==> config.mk <==
export PLATFORM = ihp-sg13g2
export DESIGN_NAME = display_scan_flat
export DESIGN_NICKNAME = d
export VERILOG_FILES = /design/src/rtl/display_scan_if.sv /design/src/rtl/display_scan.sv /design/src/flat_wrapper.sv
export SDC_FILE = /design/constraint.sdc
export NUM_CORES = 1
export LEC_CHECK = 0
export BUFFER_PORTS_ARGS = -buffer_cell sg13g2_buf_2
export CAP_MARGIN = 20
export CORE_ASPECT_RATIO = 2
export CORE_UTILIZATION = 49
export CTS_CLUSTER_DIAMETER = 50
export DETAILED_ROUTE_END_ITERATION = 10
export PLACE_DENSITY = 0.81
export SLEW_MARGIN = 20
export SYNTH_ARGS = -nofsm -noshare
export SYNTH_HDL_FRONTEND = slang
export SYNTH_SLANG_ARGS = --single-unit
==> constraint.sdc <==
create_clock -name clk_32_768K -period 4.9 [get_ports clk_32_768K]
set_input_delay 0.98 -clock clk_32_768K [delete_from_list [all_inputs] [get_ports clk_32_768K]]
set_output_delay 0.98 -clock clk_32_768K [all_outputs]
set_load 0.02 [all_outputs]
==> src/rtl/display_scan_if.sv <==
// display_scan_if: bundles the time/date fields and selectors driven into the
// scan driver, together with the segment/digit lines it drives out.
//   master : field source (drives fields, Blink, Display; observes Seg, Dig)
//   slave  : display_scan (consumes fields, drives Seg, Dig)
// Signals:
//   Sec_Time[5:0], Min_Time[5:0], Hr_Time[4:0]      binary time fields
//   Day_Date[5:0], Mon_Date[3:0], Year_Date[6:0]    binary date fields
//   Blink[1:0]   pair being edited (00 none, 01 right, 10 middle, 11 left)
//   Display      page select (0 Hr/Min/Sec, 1 Year/Mon/Day)
//   Seg[7:0]     active-low segments, Seg[7] = dp, Seg[6:0] = g..a
//   Dig[5:0]     active-low digit enables, Dig[0] rightmost
interface display_scan_if;
  logic [5:0] Sec_Time;
  logic [5:0] Min_Time;
  logic [4:0] Hr_Time;
  logic [5:0] Day_Date;
  logic [3:0] Mon_Date;
  logic [6:0] Year_Date;
  logic [1:0] Blink;
  logic       Display;
  logic [7:0] Seg;
  logic [5:0] Dig;

  modport master (
    output Sec_Time, Min_Time, Hr_Time, Day_Date, Mon_Date, Year_Date, Blink, Display,
    input  Seg, Dig
  );

  modport slave (
    input  Sec_Time, Min_Time, Hr_Time, Day_Date, Mon_Date, Year_Date, Blink, Display,
    output Seg, Dig
  );
endinterface

==> src/rtl/display_scan.sv <==
// display_scan: six-digit multiplexed common-anode seven-segment driver.
// Converts the selected page (Hr/Min/Sec or Year/Mon/Day) to two-digit decimal
// per field and scans digits 0..5, one slot of SCAN_DIV clocks each. The first
// clock of every slot is blank to suppress ghosting. The field under edit is
// blanked on alternate BLINK_DIV-clock phases.
// Ports:
//   clk_32_768K  system clock, rising edge
//   Rst_n        synchronous active-low reset
//   bus          display_scan_if.slave (fields/selectors in, Seg/Dig out)
module display_scan #(
  parameter int unsigned SCAN_DIV  = 32,
  parameter int unsigned BLINK_DIV = 16384
) (
  input logic             clk_32_768K,
  input logic             Rst_n,
  display_scan_if.slave   bus
);

  localparam int unsigned ScanW  = (SCAN_DIV > 1) ? $clog2(SCAN_DIV) : 1;
  localparam int unsigned BlinkW = (BLINK_DIV > 1) ? $clog2(BLINK_DIV) : 1;
  localparam logic [ScanW-1:0]  ScanLast  = ScanW'(SCAN_DIV - 1);
  localparam logic [BlinkW-1:0] BlinkLast = BlinkW'(BLINK_DIV - 1);

  // Segment pattern for one decimal digit (active low, dp off).
  function automatic logic [7:0] seg7(input logic [3:0] d);
    logic [7:0] s;
    unique case (d)
      4'd0:    s = 8'hC0;
      4'd1:    s = 8'hF9;
      4'd2:    s = 8'hA4;
      4'd3:    s = 8'hB0;
      4'd4:    s = 8'h99;
      4'd5:    s = 8'h92;
      4'd6:    s = 8'h82;
      4'd7:    s = 8'hF8;
      4'd8:    s = 8'h80;
      4'd9:    s = 8'h90;
      default: s = 8'hFF;
    endcase
    return s;
  endfunction

  // Tens or units pattern of a field; out-of-range values show a dash.
  // Tens come from a repeated compare/subtract of ten (at most nine steps).
  function automatic logic [7:0] field_seg(input logic [6:0] v, input logic tens);
    logic [6:0] r;
    logic [3:0] t;
    logic [7:0] s;
    r = v;
    t = 4'd0;
    for (int i = 0; i < 9; i++) begin
      if (r >= 7'd10) begin
        r = r - 7'd10;
        t = t + 4'd1;
      end
    end
    if (v >= 7'd100) s = 8'hBF;
    else             s = seg7(tens ? t : r[3:0]);
    return s;
  endfunction

  // Scan state
  logic [ScanW-1:0]  slot_cnt_q, slot_cnt_d;
  logic [2:0]        idx_q, idx_d;
  // Blink state
  logic [BlinkW-1:0] blink_cnt_q, blink_cnt_d;
  logic              vis_q, vis_d;
  logic [1:0]        pblink_q;
  // Frame snapshot
  logic [5:0]        snap_sec_q, snap_min_q, snap_day_q;
  logic [4:0]        snap_hr_q;
  logic [3:0]        snap_mon_q;
  logic [6:0]        snap_year_q;
  logic              snap_disp_q;
  logic              snap_load;
  // Registered outputs
  logic [7:0]        seg_q, seg_d;
  logic [5:0]        dig_q, dig_d;

  logic [6:0]        field_v;
  logic [1:0]        pair_sel;
  logic              pair_blank;
  logic [7:0]        digit_seg;

  always_comb begin
    // idx_q[2:1]: 0 right pair, 1 middle pair, 2 left pair
    field_v = 7'd0;
    unique case (idx_q[2:1])
      2'd2:    field_v = snap_disp_q ? snap_year_q : {2'b00, snap_hr_q};
      2'd1:    field_v = snap_disp_q ? {3'b000, snap_mon_q} : {1'b0, snap_min_q};
      default: field_v = snap_disp_q ? {1'b0, snap_day_q} : {1'b0, snap_sec_q};
    endcase

    // Blink code of the pair containing the current digit: 01/10/11
    pair_sel   = idx_q[2:1] + 2'd1;
    pair_blank = (pblink_q != 2'b00) && !vis_q && (pair_sel == pblink_q);

    digit_seg = field_seg(field_v, idx_q[0]);
    if (idx_q == 3'd2 || idx_q == 3'd4) digit_seg[7] = 1'b0;

    if (slot_cnt_q == '0) begin
      seg_d = 8'hFF;
      dig_d = 6'h3F;
    end else begin
      seg_d = pair_blank ? 8'hFF : digit_seg;
      dig_d = ~(6'b000001 << idx_q);
    end

    snap_load = (slot_cnt_q == '0) && (idx_q == 3'd0);

    slot_cnt_d = slot_cnt_q + 1'b1;
    idx_d      = idx_q;
    if (slot_cnt_q == ScanLast) begin
      slot_cnt_d = '0;
      idx_d      = (idx_q == 3'd5) ? 3'd0 : idx_q + 3'd1;
    end

    // A change of edit selection restarts the phase with the field visible.
    blink_cnt_d = blink_cnt_q + 1'b1;
    vis_d       = vis_q;
    if (bus.Blink != pblink_q) begin
      blink_cnt_d = '0;
      vis_d       = 1'b1;
    end else if (blink_cnt_q == BlinkLast) begin
      blink_cnt_d = '0;
      vis_d       = ~vis_q;
    end
  end

  always_ff @(posedge clk_32_768K) begin
    if (!Rst_n) begin
      slot_cnt_q  <= '0;
      idx_q       <= 3'd0;
      blink_cnt_q <= '0;
      vis_q       <= 1'b1;
      pblink_q    <= 2'b00;
      snap_sec_q  <= '0;
      snap_min_q  <= '0;
      snap_hr_q   <= '0;
      snap_day_q  <= '0;
      snap_mon_q  <= '0;
      snap_year_q <= '0;
      snap_disp_q <= 1'b0;
      seg_q       <= 8'hFF;
      dig_q       <= 6'h3F;
    end else begin
      slot_cnt_q  <= slot_cnt_d;
      idx_q       <= idx_d;
      blink_cnt_q <= blink_cnt_d;
      vis_q       <= vis_d;
      pblink_q    <= bus.Blink;
      seg_q       <= seg_d;
      dig_q       <= dig_d;
      // Loaded during the blank cycle of slot 0, so a frame never tears.
      if (snap_load) begin
        snap_sec_q  <= bus.Sec_Time;
        snap_min_q  <= bus.Min_Time;
        snap_hr_q   <= bus.Hr_Time;
        snap_day_q  <= bus.Day_Date;
        snap_mon_q  <= bus.Mon_Date;
        snap_year_q <= bus.Year_Date;
        snap_disp_q <= bus.Display;
      end
    end
  end

  assign bus.Seg = seg_q;
  assign bus.Dig = dig_q;

endmodule
==> src/flat_wrapper.sv <==
// flat-port wrapper written by rule: the top's interface ports become plain ports
module display_scan_flat 
#(
  parameter int unsigned SCAN_DIV  = 32,
  parameter int unsigned BLINK_DIV = 16384
)
  (clk_32_768K, Rst_n, bus_Sec_Time, bus_Min_Time, bus_Hr_Time, bus_Day_Date, bus_Mon_Date, bus_Year_Date, bus_Blink, bus_Display, bus_Seg, bus_Dig);
  display_scan_if bus_i ();
  input logic clk_32_768K;
  input logic Rst_n;
  input wire logic [$bits(bus_i.Sec_Time)-1:0] bus_Sec_Time;
  input wire logic [$bits(bus_i.Min_Time)-1:0] bus_Min_Time;
  input wire logic [$bits(bus_i.Hr_Time)-1:0] bus_Hr_Time;
  input wire logic [$bits(bus_i.Day_Date)-1:0] bus_Day_Date;
  input wire logic [$bits(bus_i.Mon_Date)-1:0] bus_Mon_Date;
  input wire logic [$bits(bus_i.Year_Date)-1:0] bus_Year_Date;
  input wire logic [$bits(bus_i.Blink)-1:0] bus_Blink;
  input wire logic [$bits(bus_i.Display)-1:0] bus_Display;
  output wire logic [$bits(bus_i.Seg)-1:0] bus_Seg;
  output wire logic [$bits(bus_i.Dig)-1:0] bus_Dig;
  assign bus_i.Sec_Time = bus_Sec_Time;
  assign bus_i.Min_Time = bus_Min_Time;
  assign bus_i.Hr_Time = bus_Hr_Time;
  assign bus_i.Day_Date = bus_Day_Date;
  assign bus_i.Mon_Date = bus_Mon_Date;
  assign bus_i.Year_Date = bus_Year_Date;
  assign bus_i.Blink = bus_Blink;
  assign bus_i.Display = bus_Display;
  assign bus_Seg = bus_i.Seg;
  assign bus_Dig = bus_i.Dig;
  display_scan #(.SCAN_DIV(SCAN_DIV), .BLINK_DIV(BLINK_DIV)) u_core (.clk_32_768K(clk_32_768K), .Rst_n(Rst_n), .bus(bus_i));
endmodule
==> ihp-sg13g2_excerpts/config.mk <==
# Excerpt of ihp-sg13g2/config.mk
# The design's config.mk overrides what is set with ?=.
export DONT_USE_CELLS += \
sg13g2_lgcp_1 \
sg13g2_sighold \
sg13g2_slgcp_1 \
sg13g2_dfrbp_2
export CORE_MARGIN ?= 17.5
export PLACE_DENSITY ?= 0.65
export MIN_ROUTING_LAYER    ?= Metal2
export MAX_ROUTING_LAYER    ?= Metal5
==> ihp-sg13g2_excerpts/tech.lef <==
# Excerpt of ihp-sg13g2/lef/sg13g2_tech.lef
LAYER Metal1
  TYPE ROUTING ;
  DIRECTION HORIZONTAL ;
  PITCH 0.42 ;
  WIDTH 0.16 ;
END Metal1
LAYER Metal2
  TYPE ROUTING ;
  DIRECTION VERTICAL ;
  PITCH 0.48 ;
  WIDTH 0.20 ;
END Metal2
LAYER Metal3
  TYPE ROUTING ;
  DIRECTION HORIZONTAL ;
  PITCH 0.42 ;
  WIDTH 0.20 ;
END Metal3
LAYER Metal4
  TYPE ROUTING ;
  DIRECTION VERTICAL ;
  PITCH 0.48 ;
  WIDTH 0.20 ;
END Metal4
LAYER Metal5
  TYPE ROUTING ;
  DIRECTION HORIZONTAL ;
  PITCH 0.42 ;
  WIDTH 0.20 ;
END Metal5
# Excerpt of ihp-sg13g2/lef/sg13g2_stdcell.lef
SITE CoreSite
  CLASS CORE ;
  SIZE 0.48 BY 3.78 ;
END CoreSite
==> ihp-sg13g2_excerpts/setRC.tcl <==
# Excerpt of ihp-sg13g2/setRC.tcl
# Resistance in kohm and capacitance in pF, per um of wire. Final timing uses extracted values instead.
set_layer_rc -layer Metal2 -resistance 2.53519E-03 -capacitance 1.69121E-04
set_layer_rc -layer Metal3 -resistance 1.54329E-03 -capacitance 1.82832E-04
set_layer_rc -layer Metal4 -resistance 6.31424E-04 -capacitance 1.66454E-04
set_layer_rc -layer Metal5 -resistance 6.84051E-04 -capacitance 8.57431E-05
set_wire_rc -signal -resistance 2.07259E-03 -capacitance 1.73072E-04
set_wire_rc -clock -resistance 2.48603E-03 -capacitance 1.44812E-04
==> ihp-sg13g2_excerpts/cells.lib <==
/* Parts of the Liberty data used for synthesis and timing (excerpt, values as in the source). It
   holds, for a selection of cell families, the type with the most total area after synthesis (run
   1). Some cells of the worst setup path after synthesis (run 1) are included. Some of that path's
   arcs have their delay table, with only the index points near the path's slews and loads. Of an
   arc's conditions, only those that set its delay on the path are kept. Other cells, attributes and
   tables are omitted. */
/* ihp-sg13g2/lib/sg13g2_stdcell_typ_1p20V_25C.lib */
library (sg13g2_stdcell_typ_1p20V_25C) {
  delay_model : table_lookup;
  capacitive_load_unit (1,pf);
  leakage_power_unit : "1pW";
  time_unit : "1ns";
  voltage_unit : "1V";
  input_threshold_pct_fall : 50;
  input_threshold_pct_rise : 50;
  nom_temperature : 25;
  nom_voltage : 1.2;
  output_threshold_pct_fall : 50;
  output_threshold_pct_rise : 50;
  slew_lower_threshold_pct_fall : 20;
  slew_lower_threshold_pct_rise : 20;
  slew_upper_threshold_pct_fall : 80;
  slew_upper_threshold_pct_rise : 80;
  operating_conditions (sg13g2_stdcell_typ_1p20V_25C) {
    process : 1;
    temperature : 25;
    voltage : 1.2;
  }
  lu_table_template (TIMING_DELAY_7x7ds1) {
    variable_1 : input_net_transition;
    variable_2 : total_output_net_capacitance;
  }
  cell (sg13g2_a22oi_1) {
    area : 10.8486;
    pin (Y) {
      direction : "output";
      function : "!((A1*A2)+(B1*B2))";
      timing () {
        related_pin : "A2";
        timing_sense : negative_unate;
        timing_type : combinational;
        when : "(A1 * B1)";
        cell_rise (TIMING_DELAY_7x7ds1) {
          index_1 ("0.0186, 0.0966, 0.174");
          index_2 ("0.001, 0.0234");
          values ( \
            "0.0613914, 0.19217", \
            "0.0914372, 0.225951", \
            "0.110246, 0.254308" \
          );
        }
      }
    }
    pin (A1) {
      direction : "input";
      capacitance : 0.00310361;
      rise_capacitance : 0.00308057;
      fall_capacitance : 0.00312665;
    }
    pin (A2) {
      direction : "input";
      capacitance : 0.00309569;
      rise_capacitance : 0.00314706;
      fall_capacitance : 0.00304433;
    }
    pin (B1) {
      direction : "input";
      capacitance : 0.00303787;
      rise_capacitance : 0.00317505;
      fall_capacitance : 0.0029007;
    }
    pin (B2) {
      direction : "input";
      capacitance : 0.00301539;
      rise_capacitance : 0.00307879;
      fall_capacitance : 0.002952;
    }
  }
  cell (sg13g2_and2_1) {
    area : 9.072;
    cell_leakage_power : 137.61;
    pin (X) {
      direction : "output";
      function : "(A*B)";
    }
    pin (A) {
      direction : "input";
      capacitance : 0.00254256;
      rise_capacitance : 0.00254437;
      fall_capacitance : 0.00254074;
    }
    pin (B) {
      direction : "input";
      capacitance : 0.00253612;
      rise_capacitance : 0.0025895;
      fall_capacitance : 0.00248274;
    }
  }
  cell (sg13g2_buf_4) {
    area : 14.5152;
    pin (X) {
      direction : "output";
      function : "A";
      timing () {
        related_pin : "A";
        timing_sense : positive_unate;
        timing_type : combinational;
        cell_fall (TIMING_DELAY_7x7ds1) {
          index_1 ("0.0186, 0.0966");
          index_2 ("0.001, 0.0936");
          values ( \
            "0.0624446, 0.126646", \
            "0.0998451, 0.165055" \
          );
        }
      }
    }
    pin (A) {
      direction : "input";
      capacitance : 0.00370215;
      rise_capacitance : 0.0038592;
      fall_capacitance : 0.00354511;
    }
  }
  cell (sg13g2_dfrbpq_1) {
    area : 48.9888;
    cell_leakage_power : 510.516;
    pin (Q) {
      direction : "output";
      function : "IQ";
      timing () {
        related_pin : "CLK";
        timing_sense : non_unate;
        timing_type : rising_edge;
        cell_rise (TIMING_DELAY_7x7ds1) {
          index_1 ("0.0186, 0.0966, 0.174");
          index_2 ("0.001, 0.0234, 0.039");
          values ( \
            "0.156312, 0.221556, 0.264872", \
            "0.193883, 0.259702, 0.303134", \
            "0.219552, 0.28525, 0.328671" \
          );
        }
      }
    }
    pin (CLK) {
      direction : "input";
      capacitance : 0.00276968;
      rise_capacitance : 0.00296935;
      fall_capacitance : 0.00253673;
    }
    pin (D) {
      direction : "input";
      capacitance : 0.00141962;
      rise_capacitance : 0.00140953;
      fall_capacitance : 0.00142972;
    }
    pin (RESET_B) {
      direction : "input";
      capacitance : 0.00508666;
      rise_capacitance : 0.00509659;
      fall_capacitance : 0.00507838;
    }
    ff (IQ,IQN) {
      clear : "RESET_B'";
      clocked_on : "CLK";
      next_state : "D";
    }
  }
  cell (sg13g2_mux2_1) {
    area : 18.144;
    cell_leakage_power : 246.339;
    pin (X) {
      direction : "output";
      function : "(!S*A0)+(S*A1)";
      timing () {
        related_pin : "S";
        timing_sense : negative_unate;
        timing_type : combinational;
        when : "(A0 * !A1)";
        cell_fall (TIMING_DELAY_7x7ds1) {
          index_1 ("0.0186, 0.0966");
          index_2 ("0.001, 0.0234, 0.039");
          values ( \
            "0.138607, 0.204684, 0.240811", \
            "0.171992, 0.237997, 0.274246" \
          );
        }
      }
    }
    pin (A0) {
      direction : "input";
      capacitance : 0.00278055;
      rise_capacitance : 0.00282301;
      fall_capacitance : 0.00273808;
    }
    pin (A1) {
      direction : "input";
      capacitance : 0.00288461;
      rise_capacitance : 0.0029269;
      fall_capacitance : 0.00284232;
    }
    pin (S) {
      direction : "input";
      capacitance : 0.00505031;
      rise_capacitance : 0.00509659;
      fall_capacitance : 0.00500403;
    }
  }
  cell (sg13g2_nand4_1) {
    area : 10.8864;
    pin (Y) {
      direction : "output";
      function : "!(A*B*C*D)";
      timing () {
        related_pin : "C";
        timing_sense : negative_unate;
        timing_type : combinational;
        cell_fall (TIMING_DELAY_7x7ds1) {
          index_1 ("0.0186, 0.0966");
          index_2 ("0.001, 0.0234");
          values ( \
            "0.0791897, 0.257114", \
            "0.10484, 0.287102" \
          );
        }
      }
    }
    pin (A) {
      direction : "input";
      capacitance : 0.00287103;
      rise_capacitance : 0.00290247;
      fall_capacitance : 0.00283958;
    }
    pin (B) {
      direction : "input";
      capacitance : 0.00301034;
      rise_capacitance : 0.00310698;
      fall_capacitance : 0.00291369;
    }
    pin (C) {
      direction : "input";
      capacitance : 0.00302907;
      rise_capacitance : 0.00313842;
      fall_capacitance : 0.00291972;
    }
    pin (D) {
      direction : "input";
      capacitance : 0.00299934;
      rise_capacitance : 0.00312127;
      fall_capacitance : 0.00287742;
    }
  }
  cell (sg13g2_nor2_1) {
    area : 7.2576;
    cell_leakage_power : 82.9235;
    pin (Y) {
      direction : "output";
      function : "!(A+B)";
    }
    pin (A) {
      direction : "input";
      capacitance : 0.00304068;
      rise_capacitance : 0.00301218;
      fall_capacitance : 0.00306918;
    }
    pin (B) {
      direction : "input";
      capacitance : 0.00291906;
      rise_capacitance : 0.00299277;
      fall_capacitance : 0.00284534;
    }
  }
  cell (sg13g2_o21ai_1) {
    area : 9.072;
    pin (Y) {
      direction : "output";
      function : "!((A1+A2)*B1)";
      timing () {
        related_pin : "B1";
        timing_sense : negative_unate;
        timing_type : combinational;
        when : "(!A1 * A2)";
        cell_fall (TIMING_DELAY_7x7ds1) {
          index_1 ("0.0186, 0.0966");
          index_2 ("0.001, 0.0234");
          values ( \
            "0.0305325, 0.125421", \
            "0.0513187, 0.164905" \
          );
        }
      }
    }
    pin (A1) {
      direction : "input";
      capacitance : 0.00337155;
      rise_capacitance : 0.00346418;
      fall_capacitance : 0.00327892;
    }
    pin (A2) {
      direction : "input";
      capacitance : 0.0033406;
      rise_capacitance : 0.00352754;
      fall_capacitance : 0.00315366;
    }
    pin (B1) {
      direction : "input";
      capacitance : 0.00320963;
      rise_capacitance : 0.00329962;
      fall_capacitance : 0.00311964;
    }
  }
}
# The excerpt's cells in the synthesized netlist (run 1)
# synth_cells_by_type
cell_type	n	area_um2
dfrbpq_1	74	3625.2
mux2_1	48	870.9
and2_1	55	499.0
nor2_1	41	297.6
o21ai_1	16	145.2
a22oi_1	9	97.6
nand4_1	8	87.1
buf_4	3	43.5
other types (28)	215	2338.8
total	469	8004.8

# Slew, load and delay along the worst setup path after synthesis (run 1)
# Ideal clock, no wire load.
# synth_path_start
path_type	register to register
launch_clock_arrival_ns	0.0000
# synth_arcs
cell_type	pins	edges	in_slew_ns	load_cap_pF	arc_delay_ns
dfrbpq_1	CLK->Q	rise->rise	0.0000	0.0165	0.1923
buf_8	A->X	rise->rise	0.0765	0.0398	0.0993
mux2_1	S->X	rise->fall	0.0355	0.0028	0.1512
mux4_1	A3->X	fall->fall	0.0350	0.0026	0.1838
buf_2	A->X	fall->fall	0.0372	0.0174	0.0918
buf_4	A->X	fall->fall	0.0400	0.0282	0.0916
nand3b_1	A_N->Y	fall->fall	0.0368	0.0086	0.1304
nand3_1	B->Y	fall->rise	0.1004	0.0033	0.0660
o21ai_1	B1->Y	rise->fall	0.0467	0.0030	0.0473
a22oi_1	A2->Y	fall->rise	0.0437	0.0031	0.0836
nand4_1	C->Y	rise->fall	0.0679	0.0143	0.2024
a221oi_1	B1->Y	fall->rise	0.1905	0.0030	0.1641
a221oi_1	A2->Y	rise->fall	0.1130	0.0032	0.1036
o21ai_1	A2->Y	fall->rise	0.0754	0.0014	0.0829
# synth_path_end
arrival_ns	1.6903
t_required_ns	4.7713
setup_slack_ns	3.0810

==> results.ini, run 1 <==
[die]
die_h_um=216
die_area_um2=27100
rows=47
taps=0
initial_core_util_pct=50.2
dieWidth_um=125
num_io_pins=53
core_area_um2=15900

[worst_setup_path]
startpoint_type=flip-flop
worstPathArrival_ns=2.77
crit_start=u_core.idx_q[2]
required_ns=5.06
worstPathMaxFanout=8
r2r_start=u_core.idx_q[2]
endpoint_kind=flip-flop
critical_path_class=flip-flop to flip-flop

[synth]
yosys.area.top_type=dfrbpq_1
synth.top_cell.area_share_pct=45.3
ys_top_cells_by_area=dfrbpq_1 45%, mux2_1 11%, and2_1 6.2%, nor2_1 3.7%, nand2_1 2.7%
yosysUniqueCellTypes=36
synth_seq_cells=74
yosys_warnings=1
syn-cell-area_um2=8010
synth-seq-area-share_pct=45.3
avgSynthCellArea_um2=17.1
synth_cells=469

[clocking]
insertion_delay_ns=0.29
h-tree-depth=4
cts_setup_buffers=0
path_clk_slew_ns=0.03
cts_root_buf=buf_8
cts.path.max_buffers=2
numCtsBuffers=17
clock_sinks=74
ctsResizeCount=0
cts_tree=built
holdBufCountCts=0

[cells_and_area]
final_cell_mix=74 x dfrbpq_1, 74 x tiehi, 55 x and2_1
fin_nets=651
antenna_cells=0
layout-drive-gt1-share_pct=12.0
synthToLayoutAreaGrowth_pct=20.7

[power_and_ir_drop]
swShare_pct=18.4
ir_worst_vdd_uv=2090
switchingPower_w=0.000326
power.static_leakage_nw=455
p_int_w=0.00145
pwr-share-seq_pct=49.0
p_per_area_nw_per_um2=184
p_comb_share_pct=12.2
power_frac_clock_pct=38.8

[placed_design]
io_buffers=52
globalplace.congestion=0.610
dp_hpwl_mm=11.6

[status]
status=finished with violations
violations=fanout limit

[sta]
finalCriticalPeriod_ns=2.61
drv_fanout=1
setup-tns-final_ns=0
holdWs_ns=0.312
drv_slew=0
setup_violations=0
rsz0062_at_grt=no
fin_crit_sh_pct=53.2
max_freq_ghz=0.384
tightestPinTransition_ns=0.503
hold_violations=0
skew_ns=0.00527
relSlewSlack_pct=80.0

[drt]
wl_metal2_mm=8.04
avgRoutedWirePerCell_um=23.8
avgViaCountPerCell=6.03
postRouteAntennaNets=0
wl_metal3_mm=5.04
num_vias=3713
drc=0
drt_iter0_drc=241
firstDrtPassIters=5
routed_wl_mm=14.7
metal4_length_mm=1.57

[worst_hold_path]
min_from=u_core.slot_cnt_q[0]
hp-class=flip-flop to flip-flop

[global_route]
grt_use_total_pct=7.83
grt_max_degree=17
grt_pass1_wl_mm=23.1
antenna_found_initial=0
grt_overflow=0
grt_pass1_vias=3589

[flow_run]
cap_violations=0

[final timing paths]
kind	end	slack, ns	cells past startpoint
min reg2reg	u_core.slot_cnt_q[0]	0.31	1
max reg2reg	u_core.bus.Seg[0]	2.29	13
max	u_core.bus.Seg[0]	2.29	13
min	u_core.slot_cnt_q[0]	0.31	1
[flip-flops by register name, summed over array words and instances, names as in the netlist]
register            flops
u_core.bus.Dig          6
u_core.snap_year_q      7
u_core.snap_hr_q        5
u_core.idx_q            3
u_core.snap_disp_q      1
u_core.pblink_q         2
u_core.bus.Seg          8
u_core.snap_sec_q       6
u_core.snap_min_q       6
u_core.slot_cnt_q       5
u_core.snap_day_q       6
u_core.blink_cnt_q     14
u_core.snap_mon_q       4
u_core.vis_q            1
[metal layers]
metal   share of wire, %  global-route usage [%]
Metal2                55                    22.5
Metal3                34                    9.38
Metal4                11                    1.40
Metal5              0.25                       0
[per-stage QoR]
stage | total power, W | utilization [%] | instances | area, um^2 | worst slack, ns
2_1_floorplan | 0.00104 | - | 542 | 8530 | 3.08
3_3_place_gp | 0.00108 | 55.7 | 593 | 8880 | 2.49
3_5_place_dp | 0.00109 | 55.7 | 593 | 8880 | 2.37
4_1_cts | 0.00178 | 60.6 | 616 | 9660 | 2.37
5_1_grt | 0.00183 | 60.6 | 616 | 9660 | 2.15
6_report | 0.00178 | 60.6 | 616 | 9660 | 2.29
[area by class of cell]
cell class	count	area, um^2
clock inverters	6	32.7
tie cells	74	537
inverters	11	61.7
clock buffers	17	749
fillers	805	6290
multi-input cells	347	3930
repair buffers	87	726
flip-flops and latches	74	3630
[cells in the mapped netlist, drive strengths merged]
cell    count
nand2b      9
nor3        7
a22oi       9
buf        36
xor2       10
a221oi     14
a21oi      10
or3         3
nand4       8
nand3b      6
mux2       48
nor2b      12
tiehi       1
o21ai      16
a21o       12
nor4       10
mux4        3
xnor2      14
and2       55
inv        11
nand3      16
and3        4
nand2      30
nor2       42
or2         4
or4         1
dfrbpq     74
and4        4
[worst max-delay path, cell delays in order, from the launching register on]
cell and delay [ns]:
dfrbpq_1 0.22, buf_1 0.18, buf_1 0.21, mux2_1 0.20
mux4_1 0.28, buf_1 0.18, and2_1 0.13, nor2_1 0.06
a221oi_1 0.09, nor4_1 0.34, a221oi_1 0.22, and2_1 0.14
nor4_1 0.15, a21oi_1 0.06
[power groups by stage]
stage                     registers [W]  logic (W)  clock network, W
after floorplan                0.000875   0.000162                 0
after global placement         0.000875   0.000207                 0
after detailed placement       0.000877   0.000211                 0
after CTS                      0.000870   0.000213          0.000701
after global routing           0.000873   0.000237          0.000725
final                          0.000870   0.000216          0.000689
[cells by family (layout without fill, tap and decap cells)]
logic type      count (synthesis)  count (layout)  share of synthesized area, %
mux                            51              51                          12.3
xor+xnor                       24              24                          4.35
flops                          74              74                          45.3
compound gates                 61              61                          8.68
other cells                     1              74                        0.0907
buf+inv                        47             121                          5.53
simple gates                  211             211                          23.8
Note: power is estimated with default switching activity, not from simulation.
==> run 2: changes to the inputs <==
- clock period: 4.9 -> 2.55 ns (I/O delays scaled with it)
==> run 2 against run 1 <==
Compared with the run above: the run still ends with fanout limit unresolved; sequential power up 92%; total power up 93%; global-route usage about the same; sequential cell count unchanged; clock skew up 0.0079 ns; fmax up 12%; highest routed layer unchanged.
==> results.ini, run 2 (synthesis gave the netlist of run 1 again) <==
[placed_design]
io_buffers=52
globalplace.congestion=0.662
dp_hpwl_mm=11.8

[worst_setup_path]
required_ns=2.72
critical_path_class=flip-flop to flip-flop
worstPathMaxFanout=8
worst_path_largest_cell_delay_ns=0.29
path_buf_inv=2
cp_top_family=compound AO/OA/AOI/OAI gates
worstPathArrival_ns=2.50
cp_cell_sequence=buf_1, nor2b_2, a22oi_1, and3_1, buf_1, nor4_1, a21o_1, a22oi_1, nand4_1, a221oi_1, a221oi_1, o21ai_1
startpoint_type=flip-flop
crit_slowest_cell=and3_1
endpoint_kind=flip-flop

[die]
dieWidth_um=125
taps=0
die_area_um2=27100
initial_core_util_pct=50.2
die_h_um=216
num_io_pins=53
core_area_um2=15900
rows=47

[sta]
setup-tns-final_ns=0
skew_ns=0.0132
relSlewSlack_pct=85.2
drv_slew=0
tightestPinTransition_ns=0.370
hold_violations=0
holdWs_ns=0.302
finalCriticalPeriod_ns=2.33
rsz0062_at_grt=no
max_freq_ghz=0.429
fin_crit_sh_pct=91.5
drv_fanout=1
setup_violations=0

[drt]
drt_iter0_drc=237
wl_metal3_mm=5.12
metal4_length_mm=1.82
postRouteAntennaNets=0
num_vias=3722
wl_metal2_mm=7.96
avgViaCountPerCell=5.98
firstDrtPassIters=5
drc=0
routed_wl_mm=14.9
routed.top_layer=Metal5
avgRoutedWirePerCell_um=24.0

[cells_and_area]
seq_area_um2=3630
n_fill_cell=822
largest_register_ffs=14
multiInputGateArea_um2=3930
antenna_cells=0
final_cell_mix=74 x dfrbpq_1, 74 x tiehi, 57 x buf_2
fin_nets=657
layout-drive-gt1-share_pct=12.9
top_register=u_core.blink_cnt_q
synthToLayoutAreaGrowth_pct=21.4

[status]
violations=fanout limit
status=finished with violations

[clocking]
cts.path.max_buffers=2
h-tree-depth=4
numCtsBuffers=17
clock_sinks=74
cts_root_buf=buf_8
path_clk_slew_ns=0.03
cts_tree=built
insertion_delay_ns=0.30
holdBufCountCts=0

[global_route]
grt_overflow=0
antenna_found_initial=0
grt_use_total_pct=7.86
grt_pass1_wl_mm=23.3
grt_pass1_vias=3641
grt_max_degree=17

[power_and_ir_drop]
p_per_area_nw_per_um2=352
power.static_leakage_nw=448
ir_worst_vdd_uv=6170

[worst_hold_path]
hp-class=flip-flop to flip-flop

[flow_run]
cap_violations=0

-- run 2: changes by cell type in the layout (fill, tap and decap cells not counted) --
cell / before / now
buf_2: 52 / 57
nor2b_2: 2 / 3
nor2b_1: 10 / 9
buf_1: 35 / 36
-- run 2: worst paths after layout --
| check | slack (ns) | cells past startpoint | end | from |
|---|---|---|---|---|
| max | 0.22 | 12 | u_core.bus.Seg[6] | u_core.idx_q[2] |
| min reg2reg | 0.30 | 1 | u_core.slot_cnt_q[0] | u_core.slot_cnt_q[0] |
| min | 0.30 | 1 | u_core.slot_cnt_q[0] | u_core.slot_cnt_q[0] |
| max reg2reg | 0.22 | 12 | u_core.bus.Seg[6] | u_core.idx_q[2] |
-- run 2: repair_timing --
item,in CTS,in global routing
setup endpoints to repair,0,4
setup buffers,0,1
gates resized for setup,0,1
-- run 2: routing by layer --
layer / global-route usage (%) / vias up
Metal2: 22.2 / 1551
Metal1: - / 1926
Metal4: 1.95 / 6
Metal3: 9.30 / 239
Metal5: 0 / -
-- run 2: final cells by class --
| type | count | area share [%] |
|---|---|---|
| inverter | 11 | 0.635 |
| sequential | 74 | 37.3 |
| tie | 74 | 5.53 |
| clock buffer | 17 | 7.71 |
| multi-input combinational | 347 | 40.5 |
| clock inverter | 6 | 0.336 |
| timing repair buffer | 93 | 8.01 |
-- run 2: where the power goes --
part / internal, W / switching, W
logic: 0.000203 / 0.000219
registers: 0.00164 / 0.0000299
clock network: 0.000944 / 0.000385
-- run 2: per-stage QoR --
stage | total power (W) | instances | worst slack (ns) | util (%) | cell area, um^2
2_1_floorplan | 0.00199 | 542 | 0.731 | - | 8530
3_3_place_gp | 0.00208 | 598 | 0.181 | 56.0 | 8920
3_5_place_dp | 0.00209 | 598 | 0.106 | 56.0 | 8920
4_1_cts | 0.00343 | 621 | 0.110 | 60.9 | 9710
5_1_grt | 0.00353 | 622 | 0.0255 | 60.9 | 9720
6_report | 0.00342 | 622 | 0.217 | 60.9 | 9720
==> run 3: changes to the inputs <==
- CORE_UTILIZATION: 49 -> 35
- PLACE_DENSITY: 0.81 -> 0.64
==> run 3 against run 2 <==
Compared with the run above: routed wire length grew 3.5%; first-iteration DRC count is 29% higher; critical path type unchanged; largest cell class unchanged; cell count rose by 1.3%; total power is 0.93% higher; the flow still finishes with violations (fanout limit).
==> results.ini, run 3 (synthesis gave the netlist of run 1 again) <==
[cells_and_area]
final_cell_mix=74 x dfrbpq_1, 74 x tiehi, 60 x buf_2
layout-drive-gt1-share_pct=13.5
top_register=u_core.blink_cnt_q
antenna_cells=0
largest_register_ffs=14
synthToLayoutAreaGrowth_pct=22.6
fin_area_um2=9810
stdcell_count=630
fin_nets=665
fin_util_pct=43.5

[die]
initial_core_util_pct=35.5
rows=56
num_io_pins=53
dieWidth_um=142
die_h_um=249
die_area_um2=35300
core_area_um2=22600
taps=0

[power_and_ir_drop]
ir_worst_vdd_uv=5430
power.static_leakage_nw=848
p_per_area_nw_per_um2=352

[sta]
hold_violations=0
fin_crit_sh_pct=95.2
drv_slew=0
setup_violations=0
skew_ns=0.0104
holdWs_ns=0.295
finalCriticalPeriod_ns=2.43
relSlewSlack_pct=84.7
setup-tns-final_ns=0
max_freq_ghz=0.412
drv_fanout=1
tightestPinTransition_ns=0.383

[drt]
drt_iter0_drc=306
avgRoutedWirePerCell_um=24.5
avgViaCountPerCell=5.98
drc=0
num_vias=3766
firstDrtPassIters=4
postRouteAntennaNets=0
routed_wl_mm=15.4

[clocking]
h-tree-depth=4
insertion_delay_ns=0.30
holdBufCountCts=0
path_clk_slew_ns=0.03
clock_sinks=74
cts_tree=built
cts_root_buf=buf_8
cts.path.max_buffers=2
numCtsBuffers=17

[global_route]
grt_max_degree=17
antenna_found_initial=0
grt_pass1_vias=3702
grt_use_total_pct=6.18
grt_pass1_wl_mm=24.0
grt_overflow=0

[status]
violations=fanout limit
status=finished with violations

[placed_design]
dp_hpwl_mm=12.3
globalplace.congestion=0.582
io_buffers=52
placed_cells=602
place_area_um2=8970

[worst_setup_path]
worstPathMaxFanout=7
startpoint_type=flip-flop
crit_slowest_cell=mux4_1
required_ns=2.73
worst_path_largest_cell_delay_ns=0.31
endpoint_kind=flip-flop
worstPathArrival_ns=2.60
cp_cell_sequence=buf_2, inv_1, mux4_1, buf_1, buf_1, and2_1, nor2_1, a221oi_1, nor4_1, a221oi_1, buf_2, buf_1, o21ai_1, a221oi_1, o21ai_1
critical_path_class=flip-flop to flip-flop

[flow_run]
cap_violations=0

[worst_hold_path]
hp-class=flip-flop to flip-flop

## run 3: layout make-up
cell class / instances / area [um^2]
repair buffers: 101 / 875
tie cells: 74 / 537
clock buffers: 17 / 749
multi-input cells: 347 / 3930
flip-flops and latches: 74 / 3630
inverters: 11 / 61.7
clock inverters: 6 / 32.7
fillers: 1388 / 12700
## run 3: path summary, 6_finish.rpt
check | startpoint | endpoint | slack (ns) | cells after the start
min reg2reg | u_core.blink_cnt_q[0] | u_core.blink_cnt_q[0] | 0.29 | 1
max | u_core.idx_q[1] | u_core.bus.Seg[6] | 0.12 | 15
max reg2reg | u_core.idx_q[1] | u_core.bus.Seg[6] | 0.12 | 15
min | u_core.blink_cnt_q[0] | u_core.blink_cnt_q[0] | 0.29 | 1
## run 3: power by group
| group | internal [W] | switching [W] | total, W |
|---|---|---|---|
| Combinational | 0.000210 | 0.000222 | 0.000432 |
| Clock | 0.000945 | 0.000405 | 0.00135 |
| Sequential | 0.00164 | 0.0000299 | 0.00167 |
## run 3: critical path: cells and delay by family (launching register included)
kind	cells	cell delay, ns
simple gates	3	0.32
buf+inv	6	0.76
compound gates	5	0.66
mux	1	0.31
flops	1	0.27
## run 3: through the flow
stage / total power (W) / setup WS, ns
2_1_floorplan: 0.00199 / 0.731
6_report: 0.00345 / 0.124
5_1_grt: 0.00358 / -0.0139
3_5_place_dp: 0.00210 / 0.129
3_3_place_gp: 0.00209 / 0.197
4_1_cts: 0.00347 / 0.0934
## run 3: timing repair
action	in CTS	in global routing
hold endpoints to repair	0	0
endpoints found under the setup margin	0	5
gates resized for setup	0	1
setup buffers	0	5
## run 3: routing by layer
layer | track usage (%) | up-vias | routed length, um
Metal5 | 0 | - | 9
Metal4 | 1.48 | 2 | 1580
Metal3 | 7.98 | 203 | 5690
Metal2 | 16.3 | 1622 | 8160
Metal1 | - | 1939 | -
